<file path="config.mk">
export PLATFORM = asap7
export DESIGN_NAME = dm_controller_flat
export DESIGN_NICKNAME = d
export VERILOG_FILES = /design/src/rtl/dm_controller_if.sv /design/src/rtl/dm_controller.sv /design/src/flat_wrapper.sv
export SDC_FILE = /design/constraint.sdc
export NUM_CORES = 2
export LEC_CHECK = 0
export ABC_AREA = 1
export BUFFER_PORTS_ARGS = -buffer_cell BUFx2_ASAP7_75t_R
export CORE_MARGIN = 0.5
export CORE_UTILIZATION = 40
export CORNER = BC
export CTS_BUF_LIST = BUFx8_ASAP7_75t_R
export CTS_CLUSTER_SIZE = 25
export DETAILED_ROUTE_END_ITERATION = 8
export PLACE_DENSITY = 0.53
export SYNTH_ARGS = -nofsm -noshare
export SYNTH_HDL_FRONTEND = slang
export SYNTH_SLANG_ARGS = --single-unit
</file>
<file path="constraint.sdc">
# times in ps, capacitances in fF
create_clock -name clk -period 1000 [get_ports clk]
set_clock_uncertainty 15 [all_clocks]
set_input_delay 200 -clock clk [delete_from_list [all_inputs] [get_ports clk]]
set_output_delay 200 -clock clk [all_outputs]
set_load 10 [all_outputs]
</file>
<file path="src/rtl/dm_controller_if.sv">
// Host/core signal bundle for dm_controller: the host side drives preload, start and dump,
// and the core side drives the memory port, while the controller answers on the outputs.
interface dm_controller_if #(
    parameter int AW = 8
);
    logic          host_we;
    logic [AW-1:0] host_addr;
    logic [7:0]    host_wdata;
    logic          start;
    logic          dump;
    logic          dm_en;
    logic [15:0]   dar_out;
    logic [15:0]   bus_out;
    logic          end_process;
    logic [7:0]    dm_out;
    logic [1:0]    status;
    logic [7:0]    host_rdata;
    logic          host_valid;
    logic          timeout;
    logic          addr_err;

    modport master (
        output host_we, host_addr, host_wdata, start, dump,
        output dm_en, dar_out, bus_out, end_process,
        input  dm_out, status, host_rdata, host_valid, timeout, addr_err
    );

    modport slave (
        input  host_we, host_addr, host_wdata, start, dump,
        input  dm_en, dar_out, bus_out, end_process,
        output dm_out, status, host_rdata, host_valid, timeout, addr_err
    );
endinterface

</file>
<file path="src/rtl/dm_controller.sv">
// Byte-wide data memory plus run-control sequencer (IDLE/RUN/DONE/DUMP) with a run watchdog.
// Optional feature: define DM_BOUNDS_CHECK_EN to drop and flag out-of-range core accesses.
module dm_controller #(
    parameter int DEPTH   = 256,
    parameter int TIMEOUT = 65535
) (
    input  logic           clk,
    input  logic           rst,
    dm_controller_if.slave bus
);
    localparam int AW = $clog2(DEPTH);

    typedef enum logic [1:0] {
        IDLE = 2'b00,
        RUN  = 2'b01,
        DONE = 2'b10,
        DUMP = 2'b11
    } state_t;

    state_t        state_q, state_d;
    logic [15:0]   cycleCnt_q, cycleCnt_d;
    logic [AW-1:0] dumpCnt_q, dumpCnt_d;
    logic [7:0]    dmOut_q, dmOut_d;
    logic [7:0]    hostRdata_q, hostRdata_d;
    logic          hostValid_q, hostValid_d;
    logic          timeout_q, timeout_d;
    logic          addrErr_q, addrErr_d;

    logic [7:0]    mem [DEPTH];
    logic          memWe;
    logic [AW-1:0] memWaddr;
    logic [7:0]    memWdata;
    logic [AW-1:0] coreAddr;
    logic          coreOob;
    logic          unusedBits;

    assign coreAddr = bus.dar_out[AW-1:0];

`ifdef DM_BOUNDS_CHECK_EN
    assign coreOob    = (32'(bus.dar_out) >= 32'(DEPTH));
    assign unusedBits = ^bus.bus_out[15:8];
`else
    assign coreOob    = 1'b0;
    assign unusedBits = ^{bus.dar_out[15:AW], bus.bus_out[15:8]};
`endif

    always_comb begin
        state_d     = state_q;
        cycleCnt_d  = cycleCnt_q;
        dumpCnt_d   = dumpCnt_q;
        dmOut_d     = coreOob ? 8'h00 : mem[coreAddr];
        hostRdata_d = hostRdata_q;
        hostValid_d = 1'b0;
        timeout_d   = timeout_q;
        addrErr_d   = addrErr_q;
        memWe       = 1'b0;
        memWaddr    = coreAddr;
        memWdata    = bus.bus_out[7:0];

        case (state_q)
            IDLE: begin
                if (bus.host_we) begin
                    memWe    = 1'b1;
                    memWaddr = bus.host_addr;
                    memWdata = bus.host_wdata;
                end
                if (bus.start) begin
                    state_d    = RUN;
                    cycleCnt_d = '0;
                    timeout_d  = 1'b0;
                    addrErr_d  = 1'b0;
                end
            end
            RUN: begin
                cycleCnt_d = cycleCnt_q + 16'd1;
                if (coreOob) begin
                    addrErr_d = 1'b1;
                end else if (bus.dm_en) begin
                    memWe = 1'b1;
                end
                // The watchdog takes priority so a coincident end_process still reports the timeout.
                if (cycleCnt_q == 16'(TIMEOUT - 1)) begin
                    state_d   = DONE;
                    timeout_d = 1'b1;
                end else if (bus.end_process) begin
                    state_d = DONE;
                end
            end
            DONE: begin
                if (bus.dump) begin
                    state_d   = DUMP;
                    dumpCnt_d = '0;
                end else if (bus.start) begin
                    state_d    = RUN;
                    cycleCnt_d = '0;
                    timeout_d  = 1'b0;
                    addrErr_d  = 1'b0;
                end
            end
            DUMP: begin
                hostRdata_d = mem[dumpCnt_q];
                hostValid_d = 1'b1;
                dumpCnt_d   = dumpCnt_q + 1'b1;
                if (dumpCnt_q == AW'(DEPTH - 1)) begin
                    state_d = IDLE;
                end
            end
            default: state_d = IDLE;
        endcase
    end

    always_ff @(posedge clk) begin
        if (rst) begin
            state_q     <= IDLE;
            cycleCnt_q  <= '0;
            dumpCnt_q   <= '0;
            dmOut_q     <= '0;
            hostRdata_q <= '0;
            hostValid_q <= 1'b0;
            timeout_q   <= 1'b0;
            addrErr_q   <= 1'b0;
        end else begin
            state_q     <= state_d;
            cycleCnt_q  <= cycleCnt_d;
            dumpCnt_q   <= dumpCnt_d;
            dmOut_q     <= dmOut_d;
            hostRdata_q <= hostRdata_d;
            hostValid_q <= hostValid_d;
            timeout_q   <= timeout_d;
            addrErr_q   <= addrErr_d;
        end
    end

    // Memory is deliberately left out of reset so an aborted run keeps its partial results.
    always_ff @(posedge clk) begin
        if (memWe && !rst) begin
            mem[memWaddr] <= memWdata;
        end
    end

    assign bus.dm_out     = dmOut_q;
    assign bus.status     = state_q;
    assign bus.host_rdata = hostRdata_q;
    assign bus.host_valid = hostValid_q;
    assign bus.timeout    = timeout_q;
    assign bus.addr_err   = addrErr_q;
endmodule

</file>
<file path="src/flat_wrapper.sv">
// flat-port wrapper written by rule: the top's interface ports become plain ports
module dm_controller_flat 
#(
    parameter int DEPTH   = 256,
    parameter int TIMEOUT = 65535
)
  (clk, rst, bus_host_we, bus_host_addr, bus_host_wdata, bus_start, bus_dump, bus_dm_en, bus_dar_out, bus_bus_out, bus_end_process, bus_dm_out, bus_status, bus_host_rdata, bus_host_valid, bus_timeout, bus_addr_err);
  dm_controller_if #(.AW((8))) bus_i ();
  input  logic clk;
  input  logic rst;
  input wire logic [$bits(bus_i.host_we)-1:0] bus_host_we;
  input wire logic [$bits(bus_i.host_addr)-1:0] bus_host_addr;
  input wire logic [$bits(bus_i.host_wdata)-1:0] bus_host_wdata;
  input wire logic [$bits(bus_i.start)-1:0] bus_start;
  input wire logic [$bits(bus_i.dump)-1:0] bus_dump;
  input wire logic [$bits(bus_i.dm_en)-1:0] bus_dm_en;
  input wire logic [$bits(bus_i.dar_out)-1:0] bus_dar_out;
  input wire logic [$bits(bus_i.bus_out)-1:0] bus_bus_out;
  input wire logic [$bits(bus_i.end_process)-1:0] bus_end_process;
  output wire logic [$bits(bus_i.dm_out)-1:0] bus_dm_out;
  output wire logic [$bits(bus_i.status)-1:0] bus_status;
  output wire logic [$bits(bus_i.host_rdata)-1:0] bus_host_rdata;
  output wire logic [$bits(bus_i.host_valid)-1:0] bus_host_valid;
  output wire logic [$bits(bus_i.timeout)-1:0] bus_timeout;
  output wire logic [$bits(bus_i.addr_err)-1:0] bus_addr_err;
  assign bus_i.host_we = bus_host_we;
  assign bus_i.host_addr = bus_host_addr;
  assign bus_i.host_wdata = bus_host_wdata;
  assign bus_i.start = bus_start;
  assign bus_i.dump = bus_dump;
  assign bus_i.dm_en = bus_dm_en;
  assign bus_i.dar_out = bus_dar_out;
  assign bus_i.bus_out = bus_bus_out;
  assign bus_i.end_process = bus_end_process;
  assign bus_dm_out = bus_i.dm_out;
  assign bus_status = bus_i.status;
  assign bus_host_rdata = bus_i.host_rdata;
  assign bus_host_valid = bus_i.host_valid;
  assign bus_timeout = bus_i.timeout;
  assign bus_addr_err = bus_i.addr_err;
  dm_controller #(.DEPTH(DEPTH), .TIMEOUT(TIMEOUT)) u_core (.clk(clk), .rst(rst), .bus(bus_i));
endmodule
</file>
==> flow_results.xml <==
<?xml version="1.0" encoding="UTF-8"?>
<metrics>
  <group name="layout">
    <metric name="fin_nets" unit="">16126</metric>
    <metric name="drive_above_1_share" unit="%">13.6</metric>
    <metric name="antenna_cells" unit="">0</metric>
    <metric name="post-route-util" unit="%">40.4</metric>
    <metric name="area_growth" unit="%">0.570</metric>
  </group>
  <group name="grt">
    <metric name="largest_net_degree_at_the_start_of_global_routing" unit="">111</metric>
    <metric name="track_usage" unit="%">13.7</metric>
    <metric name="grt_pass1_wl" unit="mm">81.7</metric>
    <metric name="grt_remaining_overflow" unit="">0</metric>
    <metric name="grt_pass1_vias" unit="">120488</metric>
  </group>
  <group name="route">
    <metric name="drt-vias-per-instance" unit="">8.50</metric>
    <metric name="route.detailed.wl_per_inst" unit="µm">3.46</metric>
    <metric name="drt_pass1_iterations" unit="">5</metric>
    <metric name="detail_route.drc_violations" unit="">0</metric>
    <metric name="first_iter_violations" unit="">2259</metric>
    <metric name="drt-total-wl" unit="mm">58.9</metric>
    <metric name="ant_nets" unit="">0</metric>
    <metric name="route.vias.total" unit="">144762</metric>
  </group>
  <group name="logic_synthesis">
    <metric name="synth-seq-area-share" unit="%">31.7</metric>
    <metric name="post_synth.cell_area_avg" unit="µm²">0.114</metric>
    <metric name="synthesis.instances" unit="">16875</metric>
    <metric name="mappedNetlistNets" unit="">16930</metric>
    <metric name="ys_warn_count" unit="">1</metric>
    <metric name="syn_area" unit="µm²">1920</metric>
    <metric name="yosys.cell_types.count" unit="">37</metric>
    <metric name="ys_seq_elements" unit="">2092</metric>
  </group>
  <group name="clock_tree">
    <metric name="cts.reportedPaths.clkPinSlew" unit="ps">11</metric>
    <metric name="tritoncts.num_buffers" unit="">275</metric>
    <metric name="cts_repair_resize_count" unit="">0</metric>
    <metric name="clkLatencyLatePin" unit="ps">107</metric>
    <metric name="cts_tree" unit="">done</metric>
    <metric name="clockBufferDepth" unit="">4</metric>
    <metric name="numClockSinks" unit="">2092</metric>
    <metric name="cts_post_setup_buffers_inserted" unit="">0</metric>
    <metric name="cts.root.buffer_cell" unit="">BUFx8</metric>
    <metric name="post_cts_hold_buffer_count" unit="">0</metric>
    <metric name="htreeDepth" unit="">5</metric>
  </group>
  <group name="pwr">
    <metric name="pwr-share-clk" unit="%">35.5</metric>
    <metric name="netSwitchingPower" unit="W">0.00237</metric>
    <metric name="power.ir.vdd_worst" unit="µV">1460</metric>
    <metric name="power_density" unit="nW/µm²">4130</metric>
    <metric name="cellLeakagePower" unit="nW">1260</metric>
    <metric name="cell_internal_pwr" unit="W">0.00562</metric>
    <metric name="power_switching_share" unit="%">29.6</metric>
    <metric name="seq_power_share" unit="%">44.6</metric>
    <metric name="power.share.combinational" unit="%">19.9</metric>
  </group>
  <group name="die">
    <metric name="die_area" unit="µm²">4950</metric>
    <metric name="die_wd" unit="µm">70.3</metric>
    <metric name="num_io_pins" unit="">76</metric>
    <metric name="core_area" unit="µm²">4790</metric>
    <metric name="die_h" unit="µm">70.3</metric>
    <metric name="floorplan.initialDensity" unit="%">40.2</metric>
    <metric name="placement_rows" unit="">256</metric>
  </group>
  <group name="critical_path">
    <metric name="r2r_slack" unit="ps">396</metric>
    <metric name="critPathMaxFanout" unit="">65</metric>
    <metric name="worst_setup_path_start_kind" unit="">primary input</metric>
    <metric name="worst_ep_arrival_time" unit="ps">715</metric>
    <metric name="crit_path_end_kind" unit="">register</metric>
    <metric name="timing.critical_path.required" unit="ps">1075</metric>
    <metric name="reg2reg_to" unit="">u_core.bus.host_rdata[5]</metric>
    <metric name="worst_r2r_startpoint" unit="">u_core.dumpCnt_q[0]</metric>
    <metric name="worst-setup-path-type" unit="">in -&gt; reg</metric>
    <metric name="timing.reg2reg.worst_path_depth" unit="">13</metric>
  </group>
  <group name="placement">
    <metric name="hpwl_after_dpl" unit="mm">36.5</metric>
    <metric name="port_buffers" unit="">58</metric>
    <metric name="place.gp.congestion" unit="">0.585</metric>
  </group>
  <group name="min_path">
    <metric name="holdPathEnd" unit="">u_core.cycleCnt_q[6]</metric>
    <metric name="holdCritStartpoint" unit="">u_core.cycleCnt_q[6]</metric>
    <metric name="hold_path.class" unit="">reg -&gt; reg</metric>
    <metric name="hold-path-cell-count" unit="">1</metric>
  </group>
  <group name="sta">
    <metric name="final-max-slew-violation-count" unit="">86</metric>
    <metric name="timing.slew.headroom" unit="%">-15.8</metric>
    <metric name="max_slew.worst_pin.slew" unit="ps">371</metric>
    <metric name="fmax" unit="MHz">1560</metric>
    <metric name="holdWs" unit="ps">22.3</metric>
    <metric name="final_hold_viol_count" unit="">0</metric>
    <metric name="period_needed" unit="ps">641</metric>
    <metric name="fin_crit_sh" unit="%">64.1</metric>
    <metric name="fin_tns_setup" unit="ps">0</metric>
    <metric name="finalSetupViolCount" unit="">0</metric>
    <metric name="rsz_0062_raised_after_global_routing" unit="">no</metric>
  </group>
  <group name="job">
    <metric name="max_cap_violations" unit="">0</metric>
  </group>
  <group name="run_status">
    <metric name="violations" unit="">max-slew violations</metric>
    <metric name="status" unit="">complete, but fails checks</metric>
  </group>
</metrics>
-- synthesized netlist by cell type, drive strengths merged --
cell type  count  area (µm²)
OAI21       1611         188
OA211         11        1.28
AOI211        19        3.32
AO31           2       0.467
AOI221        36        7.35
OA21         936        95.5
AND5           1       0.117
XOR2           1       0.160
NAND3          8        1.28
AND2         222        19.4
NOR3           9        1.44
OAI22         29        4.23
INV         1983        87.0
AND4           2       0.204
NOR2        2442         215
AOI22         37        5.39
AO21        3699         324
TIELO          1      0.0437
NAND2       1100         109
DFFHQN      2092         610
OA22           9        1.31
AOI21       1019         119
BUF         1451         116
AND3         155        13.6
-- metal layers --
metal	routed length, µm	track usage [%]
M7	0	0
M6	0	0
M5	1120	1.83
M4	5150	2.76
M3	28700	28.5
M2	23800	33.5
-- cell families (layout without fill, tap and decap cells) --
logic type / after synthesis / after routing / share of synthesized area [%]
compound gates: 7408 / 7408 / 39.0
simple gates: 3939 / 3939 / 18.7
buf+inv: 3434 / 2818 / 10.6
flops: 2092 / 2092 / 31.7
other cells: 1 / 1 / 0.00227
xor+xnor: 1 / 1 / 0.00834
-- state kept, by name, summed over array words and instances (netlist names) --
register	flops
u_core.bus.status	2
u_core.bus.dm_out	8
u_core.mem	2048
u_core.bus.host_valid	1
u_core.bus.timeout	1
u_core.bus.host_rdata	8
u_core.dumpCnt_q	8
u_core.cycleCnt_q	16
-- worst max-delay path, cell delays in order --
cell and delay, ps:
BUFx8 24, INVx3 105, BUFx6f 55, AO21x1 30, AO21x1 17, NAND2x1 10
AOI211x1 25, NOR2x1 17, NOR2x1 12, NOR2x1 20, NOR3x1 27, NOR2x1 13
-- power groups by stage --
stage / sequential [W] / combinational (W) / clock [W]
after global routing: 0.00357 / 0.00164 / 0.00296
after detailed placement: 0.00366 / 0.00157 / 0
after CTS: 0.00356 / 0.00157 / 0.00285
final: 0.00356 / 0.00159 / 0.00283
after floorplan: 0.00365 / 0.00136 / 0
after global placement: 0.00366 / 0.00157 / 0
-- cell usage in the layout (no fill, tap or decap), types with 219 or more instances in the layout --
master	n
AO21x1	3691
BUFx3	220
NAND2x1	881
BUFx8	343
OA21x2	936
AOI21x1	1019
OAI21x1	1611
DFFHQNx1	2086
NAND2x2	219
NOR2x1	2410
INVx1	2051
AND2x2	222
-- stage by stage --
| step | worst slack, ps | total power, W | cells | instance area [µm²] |
|---|---|---|---|---|
| 2_1_floorplan | 530 | 0.00501 | 16875 | 1920 |
| 3_3_place_gp | 245 | 0.00523 | 16556 | 1870 |
| 3_5_place_dp | 244 | 0.00524 | 16563 | 1870 |
| 4_1_cts | 374 | 0.00799 | 17028 | 1930 |
| 5_1_grt | 341 | 0.00817 | 17029 | 1930 |
| 6_report | 359 | 0.00798 | 17029 | 1930 |
-- how the worst max path moves through the flow --
stage,startpoint,to,slack (ps)
2_1_floorplan,bus_host_we,u_core.mem[225][5],530
3_3_place_gp,bus_host_we,u_core.mem[45][5],245
4_1_cts,bus_host_we,u_core.mem[45][5],374
5_1_grt,bus_host_we,u_core.mem[93][4],341
6_report,bus_dar_out[0],u_core.bus.dm_out[4],359
3_5_place_dp,bus_host_we,u_core.mem[45][6],244
-- area by class of cell --
type	instances	area, µm²
Fill cell	25349	2850
Multi-Input combinational cell	11348	1110
Sequential cell	2092	610
Inverter	1983	87.3
Clock buffer	341	59.7
Timing Repair Buffer	370	37.9
Tap cell	770	22.5
Clock inverter	124	6.36
Tie cell	1	0.0437
No activity file was read; power rests on OpenSTA's default activity.
